<file path="config.mk">
export PLATFORM = ihp-sg13g2
export DESIGN_NAME = arbitro_rr_flat
export DESIGN_NICKNAME = d
export VERILOG_FILES = /design/src/rtl/arbitro_rr_if.sv /design/src/rtl/arbitro_rr.sv /design/src/flat_wrapper.sv
export SDC_FILE = /design/constraint.sdc
export NUM_CORES = 1
export LEC_CHECK = 0
export ABC_CLOCK_PERIOD_IN_PS = 1400
export BUFFER_PORTS_ARGS = -buffer_cell sg13g2_buf_4
export CAP_MARGIN = 20
export CORE_AREA = 18 18 81 84
export CTS_CLUSTER_DIAMETER = 100
export DETAILED_ROUTE_END_ITERATION = 10
export DIE_AREA = 0 0 99 102
export GPL_TIMING_DRIVEN = 0
export SLEW_MARGIN = 20
export SYNTH_ARGS = -nofsm -noshare
export SYNTH_HDL_FRONTEND = slang
export SYNTH_SLANG_ARGS = --single-unit
</file>
<file path="constraint.sdc">
create_clock -name clk -period 1.4 [get_ports clk]
set_input_delay 0.28 -clock clk [delete_from_list [all_inputs] [get_ports clk]]
set_output_delay 0.28 -clock clk [all_outputs]
set_load 0.1 [all_outputs]
</file>
<file path="src/rtl/arbitro_rr_if.sv">
// Request/grant bundle between the requesting units and the round-robin arbiter.
// The master side drives requests and the slave side (the arbiter) drives grants.
interface arbitro_rr_if;
  logic [3:0] req;
  logic [3:0] grant;
  logic [1:0] grant_num;
  logic       available;
  logic       preempt;

  modport master (output req, input grant, grant_num, available, preempt);
  modport slave  (input req, output grant, grant_num, available, preempt);
endinterface

</file>
<file path="src/rtl/arbitro_rr.sv">
// Registered four-way round-robin arbiter with grant hold and timeout preemption.
// Outputs decode from registers only, so grant changes solely on rising edges.
module arbitro_rr #(
  parameter int unsigned MAX_HOLD = 8
) (
  input logic         clk,
  input logic         rst,
  arbitro_rr_if.slave bus
);

  localparam int unsigned CW = $clog2(MAX_HOLD + 1);

  typedef enum logic {StIdle, StBusy} state_e;

  state_e          state_q, state_d;
  logic [1:0]      ptr_q, ptr_d;
  logic [1:0]      owner_q, owner_d;
  logic [CW-1:0]   hold_cnt_q, hold_cnt_d;
  logic            preempt_q, preempt_d;
  logic [3:0]      others;
  logic            owner_holds;

  // First set bit of mask scanning upward from start, wrapping modulo 4.
  function automatic logic [1:0] rr_pick(input logic [3:0] mask, input logic [1:0] start);
    logic [1:0] idx;
    rr_pick = start;
    for (int k = 3; k >= 0; k--) begin
      idx = start + 2'(k);
      if (mask[idx]) rr_pick = idx;
    end
  endfunction

  assign others      = bus.req & ~(4'b0001 << owner_q);
  assign owner_holds = bus.req[owner_q];

  always_comb begin
    state_d    = state_q;
    ptr_d      = ptr_q;
    owner_d    = owner_q;
    hold_cnt_d = hold_cnt_q;
    preempt_d  = 1'b0;
    unique case (state_q)
      StIdle: begin
        if (bus.req != 4'b0000) begin
          state_d    = StBusy;
          owner_d    = rr_pick(bus.req, ptr_q);
          hold_cnt_d = CW'(1);
        end
      end
      StBusy: begin
        if (!owner_holds) begin
          // Release wins over a coincident timeout, so no preempt pulse here.
          ptr_d = owner_q + 2'd1;
          if (others != 4'b0000) begin
            owner_d    = rr_pick(others, ptr_q);
            hold_cnt_d = CW'(1);
          end else begin
            state_d = StIdle;
          end
        end else if (hold_cnt_q == CW'(MAX_HOLD) && others != 4'b0000) begin
          ptr_d      = owner_q + 2'd1;
          owner_d    = rr_pick(others, ptr_q);
          hold_cnt_d = CW'(1);
          preempt_d  = 1'b1;
        end else if (hold_cnt_q != CW'(MAX_HOLD)) begin
          hold_cnt_d = hold_cnt_q + CW'(1);
        end
      end
      default: state_d = StIdle;
    endcase
  end

  always_ff @(posedge clk or posedge rst) begin
    if (rst) begin
      state_q    <= StIdle;
      ptr_q      <= 2'd0;
      owner_q    <= 2'd0;
      hold_cnt_q <= '0;
      preempt_q  <= 1'b0;
    end else begin
      state_q    <= state_d;
      ptr_q      <= ptr_d;
      owner_q    <= owner_d;
      hold_cnt_q <= hold_cnt_d;
      preempt_q  <= preempt_d;
    end
  end

  assign bus.grant     = (state_q == StBusy) ? (4'b0001 << owner_q) : 4'b0000;
  assign bus.grant_num = (state_q == StBusy) ? owner_q : 2'd0;
  assign bus.available = (state_q == StBusy);
  assign bus.preempt   = preempt_q;

endmodule

</file>
<file path="src/flat_wrapper.sv">
// flat-port wrapper written by rule: the top's interface ports become plain ports
module arbitro_rr_flat 
#(
  parameter int unsigned MAX_HOLD = 8
)
  (clk, rst, bus_req, bus_grant, bus_grant_num, bus_available, bus_preempt);
  arbitro_rr_if bus_i ();
  input logic clk;
  input logic rst;
  input wire logic [$bits(bus_i.req)-1:0] bus_req;
  output wire logic [$bits(bus_i.grant)-1:0] bus_grant;
  output wire logic [$bits(bus_i.grant_num)-1:0] bus_grant_num;
  output wire logic [$bits(bus_i.available)-1:0] bus_available;
  output wire logic [$bits(bus_i.preempt)-1:0] bus_preempt;
  assign bus_i.req = bus_req;
  assign bus_grant = bus_i.grant;
  assign bus_grant_num = bus_i.grant_num;
  assign bus_available = bus_i.available;
  assign bus_preempt = bus_i.preempt;
  arbitro_rr #(.MAX_HOLD(MAX_HOLD)) u_core (.clk(clk), .rst(rst), .bus(bus_i));
endmodule
</file>
* Word level (Yosys, flattened, before mapping)
Cells that the tools add are included.
** Cells by class
- Reductions and logical operators :: 6
- Divide/modulo/power cells :: 0
- Shift operators :: 1
- $lt $le $gt $ge :: 5
- Equal/unequal tests :: 7
- Mux-type cells :: 48
- Multiply operators :: 0
- Add/subtract/negate cells :: 5
- Bitwise gates (word level) :: 3
** Operators with widths (number)
- 2-bit 2-to-1 mux :: 15
- 4-bit 2-to-1 mux :: 6
- 1-bit binary-select mux with 2-bit select :: 9
- 2-bit by 3-bit < comparator with 1-bit output (second input constant) :: 5
- 1-bit 2-to-1 mux :: 15
- 4-bit != test (second input constant) :: 2
- 4-bit case mux with 2 select lines :: 1
- 4-bit nonzero test :: 2
- 3-bit != test (second input constant) :: 2
- 3-bit AND reduction :: 2
- 2-bit by 1-bit adder with 2-bit output (second input constant) :: 2
- 2-bit adder (second input constant) :: 2
- 4-bit by 1-bit adder with 4-bit output (second input constant) :: 1
- 4-bit AND :: 1
- 4-bit equality test (second input constant) :: 1
- 4-bit inverter :: 1
- 2-bit case mux with 2 select lines :: 1
- 1-bit by 2-bit left shift with 4-bit output (first input constant) :: 1
- 2-bit by 1-bit != test with 1-bit output (second input constant) :: 1
- 2-bit != test (second input constant) :: 1
- 1-bit case mux with 2 select lines :: 1
- 2-bit AND reduction :: 1
- 1-bit logical AND :: 1
- 1-bit inverter :: 1
** Word-level totals
- ROM bits :: 0
- Logic and storage cells :: 80
- RAM bits :: 0
- Memories kept :: 0
- Bits in registers :: 10
- Output and inout bits :: 8
- Bits in latches :: 0

* Longest topological paths before layout
Gate-level depths: netlist of run 1.
- Depth after elaboration :: 12
- Gate-level depth with buffers :: 9
- Mapped depth without buffers :: 8

* Worst setup path after synthesis of run 1
No wires, ideal clock.
- Kind :: register to output
- From :: register u_core.state_q, in the netlist u_core.bus.available
- To :: output bus_grant[0]
- Stages on the path, launching flop included :: 3
- Slack :: -588 ps
- Buffers on the path :: 0
- Arrival :: 1708 ps
- Path through :: dfrbpq_1 > inv_1 > nor3_1
** Between the ends
- Longest elaborated chain between the ends :: 1
** Ends and longest elaborated chain
- from (decl) :: line arbitro_rr.sv:15 : state_e state_q, state_d;
- from (signal assigned) :: line arbitro_rr.sv:75 : state_q <= StIdle;
- from (signal assigned) :: line arbitro_rr.sv:81 : state_q <= state_d;
- 4-bit 2-to-1 mux :: line arbitro_rr.sv:89 : assign bus.grant = (state_q == StBusy) ? (4'b0001 << owner_q) : 4'b0000;
- to (decl) :: line flat_wrapper.sv:11 : output wire logic [$bits(bus_i.grant)-1:0] bus_grant;
No other way between the ends.

* Worst setup path after layout of run 1
- From :: register u_core.owner_q[0]
- To :: register u_core.owner_q[0]
** Between the ends
- Longest elaborated chain between the ends :: 12
** Ends and longest elaborated chain
- from (decl) :: line arbitro_rr.sv:17 : logic [1:0] owner_q, owner_d;
- from (signal assigned) :: line arbitro_rr.sv:83 : owner_q <= owner_d;
- 1-bit by 2-bit left shift with 4-bit output :: line arbitro_rr.sv:33 : assign others = bus.req & ~(4'b0001 << owner_q);
- 4-bit inverter :: line arbitro_rr.sv:33
- 4-bit AND :: line arbitro_rr.sv:33
- 1-bit binary-select mux with 2-bit select :: line arbitro_rr.sv:29 : if (mask[idx]) rr_pick = idx;
- 1-bit 2-to-1 mux (implied by the code) :: line arbitro_rr.sv:29
- 2-bit 2-to-1 mux (4 in series) :: line arbitro_rr.sv:29
- 2-bit 2-to-1 mux, on equally long branches :: line arbitro_rr.sv:54, arbitro_rr.sv:60
- 2-bit 2-to-1 mux :: line arbitro_rr.sv:51 : if (!owner_holds) begin
- 2-bit case mux with 2 select lines :: line arbitro_rr.sv:42 : unique case (state_q)
Several ways; a longest one is shown, not always the timed one. The select of a mux whose other input is x is not followed.
A chain may end at the register's enable or synchronous reset.

==> metrics.cfg, run 1 <==
[status]
status = completed

[grt]
grt_pass1_vias = 1003
antenna_found_initial = 0
grt_first_pass_wirelength_mm = 5.74
globalRouteOverflowTotal = 0
grt_max_degree = 9
grt_use_total = 0.0495

[sta]
worst_pin_slew_ns = 0.217
hold_violations = 0
final.period_utilization = 0.946
finalClockSkew_ns = 0.000827
hold_ws_ns = 0.316
slew_viol_final = 0
setup_viol_count_final = 0
drv_fanout = 0
period_needed_ns = 1.33
rsz0062_at_grt = true
max_freq_ghz = 0.755
max_slew_margin = 0.914

[synthesis]
ys_seq_area_frac = 0.282
synth_top_flop_cell = dfrbpq_1
synth-warning-count = 1
yosysUniqueCellTypes = 30
synth_top_area_share = 0.282
synth_area_leaders = dfrbpq_1 (28%), o21ai_1 (8.9%), mux2_1 (6.3%)
synth_area_per_cell_um2 = 13.1
synth-seq-cells = 10
synth_top_area_cell = dfrbpq_1
synth_commonest_cells = o21ai_1 (17), dfrbpq_1 (10), a21oi_1 (9), inv_1 (9)
syn-num-nets = 139
synth_cells = 133
syn-cell-area_um2 = 1740
synth_most_common_cell = o21ai_1

[setup_path]
worstSetupEndpointType = register
crit_required_ns = 1.44
critPathTopFamily = compound AO/OA/AOI/OAI gates
worstSetupPathType = reg2reg
cp_cell_sequence = buf_2 > buf_2 > nand2b_2 > a22oi_1 > o21ai_1 > nor3_2 > a221oi_1 > nand3b_1
cp_num_buf_inv = 2
r2r_start = u_core.owner_q[0]$_DFFE_PP0P_
worstPathMaxFanout = 8
crit_top_cell = buf_2
cp_slowest_stage_delay_ns = 0.22
startpoint = u_core.owner_q[0]$_DFFE_PP0P_
arrival_ns = 1.37
critPathLaunchType = register
cp_slowest_cell = dfrbpq_2

[route]
drc = 0
drt_iter0_markers = 57
routedWlPerCell_um = 21.5
routed_via_density = 6.26
first_pass_iters = 4
vias = 995
ant_nets = 0
wirelength_mm = 3.41

[clock_network]
ctsRootBufferMaster = buf_2
cts_buffer_depth = 2
cts_tree = built
worstSkewPairLatency_ns = 0.16
cts_sinks = 10
cts_buffers = 3
cts-hold-fix-buffers = 0
htreeDepth = 1
path_clk_slew_ns = 0.05

[min_path]
hold_path.class = reg2reg
min_from = u_core.hold_cnt_q[2]$_DFFE_PP0P_

[die]
ioPinCount = 14
rows = 17
die_area_um2 = 10100
fp.coreArea_um2 = 4010
fp.dieH_um = 102
tap_cells = 0
initial_core_util = 0.433
fp.dieW_um = 99

[power]
peakVddDrop_uv = 9740
p_leak_uw = 0.129
power_density_nw_per_um2 = 1030

[placed_design]
gp_congestion = 0.491
io_buffers = 12
hpwl_mm = 2.65
placed_area_um2 = 2000
dp.cells = 153

[final_layout]
syn2layout_area_growth_pct = 20.4
finish.utilization = 0.522
drive_gt1_frac = 0.245
postLayoutCellArea_um2 = 2090
layout.nets = 166
final-instance-count-excl-fill = 159
antenna_cells = 0
nFillCells = 254

[run]
max-cap-violations = 0

-- layout by cell type (no fill, tap or decap), drive strengths merged, types with 4 or more instances in the layout --
| cell | Yosys | final |
|---|---|---|
| nor2 | 9 | 9 |
| buf | 8 | 34 |
| mux2 | 6 | 6 |
| or2 | 6 | 6 |
| nor2b | 6 | 6 |
| dfrbpq | 10 | 10 |
| a21oi | 9 | 9 |
| a22oi | 6 | 6 |
| nor3 | 5 | 5 |
| nand3 | 4 | 4 |
| o21ai | 17 | 17 |
| nand2 | 8 | 8 |
| nand2b | 5 | 5 |
| and2 | 9 | 9 |
| inv | 10 | 10 |
-- registers in the layout, indices dropped and copies added, names as in the netlist --
| name | count |
|---|---|
| u_core.bus.available | 1 |
| u_core.bus.preempt | 1 |
| u_core.hold_cnt_q | 4 |
| u_core.owner_q | 2 |
| u_core.ptr_q | 2 |
-- metal layers --
layer / track usage / vias to the layer above / wire length, µm
Metal2: 0.119 / 460 / 1800
Metal4: 0 / 0 / 35
Metal3: 0.0821 / 9 / 1580
Metal5: 0 / - / 0
Metal1: - / 526 / -
-- worst paths after layout --
| kind | end | slack [ns] | depth (start not counted) |
|---|---|---|---|
| worst max-delay path | u_core.owner_q[0]$_DFFE_PP0P_ | 0.07 | 8 |
| worst min-delay path | u_core.hold_cnt_q[2]$_DFFE_PP0P_ | 0.32 | 1 |
| worst max register to register | u_core.owner_q[0]$_DFFE_PP0P_ | 0.07 | 8 |
| worst min register to register | u_core.hold_cnt_q[2]$_DFFE_PP0P_ | 0.32 | 1 |
| max in group asynchronous | u_core.hold_cnt_q[1]$_DFFE_PP0P_ | 0.75 | 3 |
| min in group asynchronous | u_core.owner_q[0]$_DFFE_PP0P_ | 0.37 | 2 |
-- per-stage QoR --
step / worst slack, ns / power (µW) / setup TNS, ns
6_report: 0.0750 / 2160 / 0
5_1_grt: -0.0500 / 2300 / -0.0500
4_1_cts: 0.0163 / 2110 / 0
3_5_place_dp: -0.107 / 1980 / -0.366
3_3_place_gp: 0.0356 / 1930 / 0
2_1_floorplan: 0.0106 / 1670 / 0
-- cell families after synthesis --
family          Yosys count  synth area share
flops                    10             0.282
xor+xnor                  2            0.0167
mux                       7            0.0846
simple gates             58             0.298
compound gates           38             0.220
buf+inv                  18            0.0992
-- worst reg2reg max path, delay by kind of cell, from the launching register on --
family / cells / stage delay, ns
flip-flops: 1 / 0.22
AO/OA/AOI/OAI: 3 / 0.44
AND/OR/NAND/NOR: 3 / 0.32
buffers and inverters: 2 / 0.24
-- final cells by class --
class                   count  area (µm²)  area share
repair buffers             22         267       0.127
plain buffers               8         116      0.0555
clock buffers               4        34.5      0.0165
inverters                  10        58.1      0.0278
multi-input cells         105        1120       0.537
flip-flops and latches     10         494       0.236
-- repair_timing --
| action | 4_1_cts | 5_1_grt |
|---|---|---|
| setup buffers | 2 | 0 |
| resized for setup | 3 | 8 |
| pin swaps | 0 | 5 |
| setup endpoints to repair | 3 | 4 |
-- where the power goes --
group,internal [µW],total (µW),switching [µW]
clock,50.5,107,56.1
combinational,591,1450,863
sequential,533,603,69.4
total,1170,2160,988
(Power assumes the default switching activity.)
==> run 2, diff against run 1 <==
--- a/config.mk
+++ b/config.mk
@@ -13,6 +13,7 @@
 export DETAILED_ROUTE_END_ITERATION = 10
 export DIE_AREA = 0 0 99 102
 export GPL_TIMING_DRIVEN = 0
+export SETUP_SLACK_MARGIN = 0.5
 export SLEW_MARGIN = 20
 export SYNTH_ARGS = -nofsm -noshare
 export SYNTH_HDL_FRONTEND = slang
==> metrics.cfg, run 2 (same netlist as run 1, synthesis figures left out) <==
[status]
status = completed

[final_layout]
drive_gt1_frac = 0.317  ; +0.0713
most-common-layout-cells = buf_1 (37), o21ai_1 (17), buf_8 (13), buf_2 (13), dfrbpq_1 (8)
nFillCells = 193  ; -24%
top_register = u_core.hold_cnt_q
largest_reg_flops = 4  ; unchanged
postLayoutCellArea_um2 = 2740  ; +31%
antenna_cells = 0  ; unchanged
final_common_cell = buf_1
largestRegisters = u_core.hold_cnt_q x4, u_core.owner_q x2, u_core.ptr_q x2
syn2layout_area_growth_pct = 57.5
layout.nets = 206  ; +24%
register_area_um2 = 494  ; unchanged
multi_input_area_um2 = 1160  ; +3.6%

[sta]
max_slew_margin = 0.913  ; about the same
finalSetupTns_ns = 0  ; unchanged
final.period_utilization = 0.910  ; -0.0366
period_needed_ns = 1.27  ; -0.0512 ns
rsz0062_at_grt = true
worst_pin_slew_ns = 0.217  ; +0.000633 ns
finalClockSkew_ns = 0.000730  ; -0.0000961 ns
setup_viol_count_final = 0  ; unchanged
hold_violations = 0  ; unchanged
slew_viol_final = 0  ; unchanged
drv_fanout = 0  ; unchanged
setup_slack_ns = 0.126  ; +0.0512 ns
max_freq_ghz = 0.785  ; +4.0%

[clock_network]
htreeDepth = 1  ; unchanged
ctsRootBufferMaster = buf_2
cts_tree = built
cts-hold-fix-buffers = 0  ; unchanged
cts_buffers = 3  ; unchanged
worstSkewPairLatency_ns = 0.16  ; about the same
path_clk_slew_ns = 0.06  ; about the same
cts_sinks = 10  ; unchanged
cts_buffer_depth = 2  ; unchanged

[setup_path]
worstPathMaxFanout = 5  ; -3
worstSetupPathType = reg2out
r2r_cells = 10  ; +2
worstSetupEndpointType = primary output
startpoint = u_core.owner_q[1]$_DFFE_PP0P_
critPathTopFamily = buffers and inverters
crit_required_ns = 1.12  ; -0.32 ns
r2r_start = u_core.owner_q[1]$_DFFE_PP0P_
crit_top_cell = buf_8
reg2reg_slack_ns = 0.13  ; +0.05 ns
timing.rr.end = u_core.owner_q[0]$_DFFE_PP0P_
cp_num_buf_inv = 6  ; +4
cp.depth = 7  ; -1
critPathLaunchType = register
cp_slowest_cell = dfrbpq_1
arrival_ns = 0.99  ; -0.38 ns
cp_cell_sequence = buf_8 > buf_16 > buf_16 > buf_1 > buf_8 > nor3_2 > buf_8
critPathCapture = bus_grant[1]
cp_slowest_stage_delay_ns = 0.19  ; -0.03 ns

[grt]
grt_first_pass_wirelength_mm = 6.81  ; +19%
grt_max_degree = 9  ; unchanged
grt_use_total = 0.0598  ; +0.0102
grt_pass1_vias = 1149  ; +15%
antenna_found_initial = 0  ; unchanged
globalRouteOverflowTotal = 0  ; unchanged

[die]
tap_cells = 0  ; unchanged
fp.coreArea_um2 = 4010  ; unchanged
rows = 17  ; unchanged
fp.dieH_um = 102  ; unchanged
ioPinCount = 14  ; unchanged
fp.dieW_um = 99  ; unchanged
die_area_um2 = 10100  ; unchanged
initial_core_util = 0.433  ; unchanged

[route]
drc = 0  ; unchanged
wirelength_mm = 4.35  ; +28%
metal3_length_mm = 1.87  ; +18%
metal4WireLength_um = 301  ; +760%
vias = 1242  ; +25%
routedWlPerCell_um = 21.9  ; +1.9%
wl_metal2_mm = 2.18  ; +21%
drt_iter0_markers = 101  ; +77%
routed_via_density = 6.24  ; -0.27%
ant_nets = 0  ; unchanged
first_pass_iters = 4  ; unchanged

[placed_design]
hpwl_mm = 2.77  ; +4.3%
placed_area_um2 = 2050  ; +2.7%
place_ws_ns = -0.145  ; -0.0381 ns
io_buffers = 12  ; unchanged
gp_congestion = 0.486  ; -1.0%

[power]
power_density_nw_per_um2 = 1040  ; +0.18%
peakVddDrop_uv = 8780  ; -9.9%
p_leak_uw = 0.107  ; -17%

[min_path]
hold_path.class = reg2reg

[run]
max-cap-violations = 0  ; unchanged

## run 2: how the worst min path moves through the flow
stage	startpoint	depth (start not counted)	end	slack (ns)
finish	u_core.hold_cnt_q[2]$_DFFE_PP0P_	1	u_core.hold_cnt_q[2]$_DFFE_PP0P_	0.33
global route	u_core.hold_cnt_q[2]$_DFFE_PP0P_	1	u_core.hold_cnt_q[2]$_DFFE_PP0P_	0.35
CTS	u_core.hold_cnt_q[2]$_DFFE_PP0P_	1	u_core.hold_cnt_q[2]$_DFFE_PP0P_	0.33
detailed placement	u_core.hold_cnt_q[2]$_DFFE_PP0P_	1	u_core.hold_cnt_q[2]$_DFFE_PP0P_	0.31
global placement	u_core.hold_cnt_q[2]$_DFFE_PP0P_	1	u_core.hold_cnt_q[2]$_DFFE_PP0P_	0.31
floorplan	u_core.hold_cnt_q[2]$_DFFE_PP0P_	1	u_core.hold_cnt_q[2]$_DFFE_PP0P_	0.28
## run 2: final cells by class
class                           instances  share of cell area
Timing Repair Buffer                   62               0.288
Sequential cell                        10               0.180
Clock buffer                            4              0.0126
Buffer                                  8              0.0669
Inverter                               10              0.0272
Multi-Input combinational cell        105               0.425
## run 2: what timing repair did
item                                    CTS  global route
gates resized for setup                  31            16
setup buffers                            32            10
endpoints found under the setup margin   17            16
pin swaps                                17            13
## run 2: through the flow
stage          hold WS [ns]  utilization  cells  power [µW]
3_3_place_gp          0.310        0.497    145        1960
4_1_cts               0.328        0.646    189        2640
5_1_grt               0.349        0.683    199        2990
2_1_floorplan         0.282            -    133        1690
3_5_place_dp          0.311        0.512    153        2000
6_report              0.333        0.683    199        2840
## run 2: power breakdown
group	switching (µW)	internal [µW]	total (µW)
clock network	61.3	50.6	112
logic	1040	1080	2120
registers	68.4	533	601
total	1170	1670	2840
## run 2: layer usage
metal,track usage,up-vias,share of wire
Metal3,0.0896,61,0.43
Metal1,-,607,-
Metal4,0,0,0.069
Metal5,0,-,0
Metal2,0.156,574,0.50
==> run 3, diff against run 2 <==
--- a/config.mk
+++ b/config.mk
@@ -13,6 +13,7 @@
 export DETAILED_ROUTE_END_ITERATION = 10
 export DIE_AREA = 0 0 99 102
 export GPL_TIMING_DRIVEN = 0
+export MAX_ROUTING_LAYER = Metal4
 export SETUP_SLACK_MARGIN = 0.5
 export SLEW_MARGIN = 20
 export SYNTH_ARGS = -nofsm -noshare
==> metrics.cfg, run 3 (same netlist as run 1, synthesis figures left out) <==
[final_layout]
antenna_cells = 0  ; unchanged
multi_input_area_um2 = 1160  ; unchanged
largestRegisters = u_core.hold_cnt_q x4, u_core.owner_q x2, u_core.ptr_q x2
largest_reg_flops = 4  ; unchanged
final_common_cell = buf_1
postLayoutCellArea_um2 = 2760  ; +0.66%
syn2layout_area_growth_pct = 58.6
register_area_um2 = 494  ; unchanged
most-common-layout-cells = buf_1 (37), o21ai_1 (17), buf_2 (15), buf_8 (13), dfrbpq_1 (8)
drive_gt1_frac = 0.323  ; +0.00680
top_register = u_core.hold_cnt_q
layout.nets = 208  ; +0.97%
nFillCells = 195  ; +1.0%

[setup_path]
r2r_start = u_core.owner_q[1]$_DFFE_PP0P_
reg2reg_slack_ns = 0.12  ; about the same
crit_required_ns = 1.45  ; +0.33 ns
worstSetupPathType = reg2reg
arrival_ns = 1.32  ; +0.33 ns
r2r_cells = 10  ; unchanged
critPathLaunchType = register
worstSetupEndpointType = register
worstPathMaxFanout = 4  ; -1
timing.rr.end = u_core.owner_q[0]$_DFFE_PP0P_

[power]
peakVddDrop_uv = 8880  ; +1.1%
p_leak_uw = 0.105  ; -1.6%
swShare = 0.411  ; -0.000804
combPwrFrac = 0.751  ; +0.003
total_power_uw = 2850  ; +0.63%
power_density_nw_per_um2 = 1040  ; about the same
intPower_uw = 1680  ; +0.77%
p_switching_uw = 1170  ; +0.43%
p_clk_frac = 0.039  ; about the same
pwr-share-seq = 0.210  ; -0.002

[die]
rows = 17  ; unchanged
fp.dieH_um = 102  ; unchanged
fp.dieW_um = 99  ; unchanged
initial_core_util = 0.433  ; unchanged
tap_cells = 0  ; unchanged
ioPinCount = 14  ; unchanged
fp.coreArea_um2 = 4010  ; unchanged
die_area_um2 = 10100  ; unchanged

[sta]
rsz0062_at_grt = true
drv_fanout = 0  ; unchanged
max_freq_ghz = 0.784  ; -0.16%
final.period_utilization = 0.911  ; +0.00146
hold_violations = 0  ; unchanged
worst_pin_slew_ns = 0.219  ; +0.00151 ns
max_slew_margin = 0.913  ; about the same
setup_viol_count_final = 0  ; unchanged
period_needed_ns = 1.28  ; +0.00205 ns
slew_viol_final = 0  ; unchanged
finalClockSkew_ns = 0.000748  ; +0.0000171 ns

[clock_network]
worstSkewPairLatency_ns = 0.16  ; about the same
cts_buffers = 3  ; unchanged
ctsRootBufferMaster = buf_2
cts_tree = built
cts-hold-fix-buffers = 0  ; unchanged
cts_buffer_depth = 2  ; unchanged
cts_sinks = 10  ; unchanged
path_clk_slew_ns = 0.06  ; about the same
htreeDepth = 1  ; unchanged

[min_path]
hold_path_end = u_core.hold_cnt_q[2]$_DFFE_PP0P_
min_from = u_core.hold_cnt_q[2]$_DFFE_PP0P_
worstHoldPathCells = 1  ; unchanged
hold_path.class = reg2reg

[route]
routedWlPerCell_um = 21.9  ; about the same
ant_nets = 0  ; unchanged
drt_iter0_markers = 103  ; +2.0%
maxUsedRoutingLayer = Metal4
metal4WireLength_um = 302  ; +0.33%
drc = 0  ; unchanged
wl_metal2_mm = 2.24  ; +2.6%
wirelength_mm = 4.39  ; +0.97%
vias = 1227  ; -1.2%
first_pass_iters = 4  ; unchanged
metal3_length_mm = 1.86  ; -0.75%
routed_via_density = 6.10  ; -2.2%

[grt]
grt_max_degree = 9  ; unchanged
grt_first_pass_wirelength_mm = 6.80  ; -0.10%
grt_pass1_vias = 1160  ; +0.96%
antenna_found_initial = 0  ; unchanged
grt_use_total = 0.0824  ; +0.0226
globalRouteOverflowTotal = 0  ; unchanged

[run]
max-cap-violations = 0  ; unchanged

[placed_design]
hpwl_mm = 2.77  ; unchanged
io_buffers = 12  ; unchanged
placed_area_um2 = 2050  ; unchanged
gp_congestion = 0.602  ; +24%

[status]
status = completed

-- run 3: changes by cell type in the layout (fill, tap and decap cells not counted), sizes merged --
cell and delta:
buf +2
-- run 3: timing repair --
item                                    CTS  global route
resized for setup                        31            18
gates cloned                              0             0
setup buffers                            32            12
pin swaps                                17            14
endpoints found under the setup margin   17            16
-- run 3: layer usage --
layer	track usage	vias to the layer above
Metal4	0	0
Metal2	0.156	562
Metal1	-	608
Metal3	0.0896	57
Metal5	-	-
-- run 3: metrics by stage --
| stage | setup TNS (ns) | cells | utilization | setup slack (ns) | hold slack (ns) |
|---|---|---|---|---|---|
| floorplan | 0 | 133 | - | 0.154 | 0.282 |
| detailed placement | -0.467 | 153 | 0.512 | -0.145 | 0.311 |
| global route | 0 | 201 | 0.687 | 0.0325 | 0.349 |
| CTS | 0 | 189 | 0.646 | 0.145 | 0.328 |
| global placement | 0 | 145 | 0.497 | 0.0416 | 0.310 |
| finish | 0 | 201 | 0.687 | 0.124 | 0.334 |
-- run 3: area by class of cell --
| type | count | share of cell area |
|---|---|---|
| buffer | 8 | 0.0665 |
| clock buffer | 4 | 0.0125 |
| inverter | 10 | 0.0270 |
| multi-input combinational | 105 | 0.422 |
| sequential | 10 | 0.179 |
| timing repair buffer | 64 | 0.293 |
-- run 3: critical path, cell delays in order (launching register included) --
cell and delay (ns):
dfrbpq_1 0.19, buf_8 0.08, buf_1 0.08, buf_8 0.08
nor2b_1 0.07, a22oi_1 0.12, buf_1 0.10, nand3_1 0.09
buf_1 0.11, a221oi_1 0.14, nand3b_1 0.10
-- run 3: power groups by stage --
| stage | sequential [µW] | clock (µW) | combinational (µW) |
|---|---|---|---|
| floorplan | 610 | 0 | 1080 |
| detailed placement | 608 | 0 | 1390 |
| CTS | 598 | 114 | 1920 |
| global placement | 604 | 0 | 1360 |
| global route | 609 | 126 | 2280 |
| finish | 600 | 112 | 2140 |
-- run 3: worst max path at each step --
stage / startpoint / end / slack, ns / cells after the start
floorplan: u_core.bus.available$_DFF_PP0_ / bus_grant[0] / 0.15 / 2
global placement: bus_req[3] / u_core.owner_q[0]$_DFFE_PP0P_ / 0.04 / 8
detailed placement: bus_req[3] / u_core.owner_q[0]$_DFFE_PP0P_ / -0.15 / 9
CTS: u_core.owner_q[1]$_DFFE_PP0P_ / u_core.owner_q[0]$_DFFE_PP0P_ / 0.15 / 11
global route: u_core.owner_q[1]$_DFFE_PP0P_ / u_core.owner_q[0]$_DFFE_PP0P_ / 0.03 / 11
finish: u_core.owner_q[1]$_DFFE_PP0P_ / u_core.owner_q[0]$_DFFE_PP0P_ / 0.12 / 10
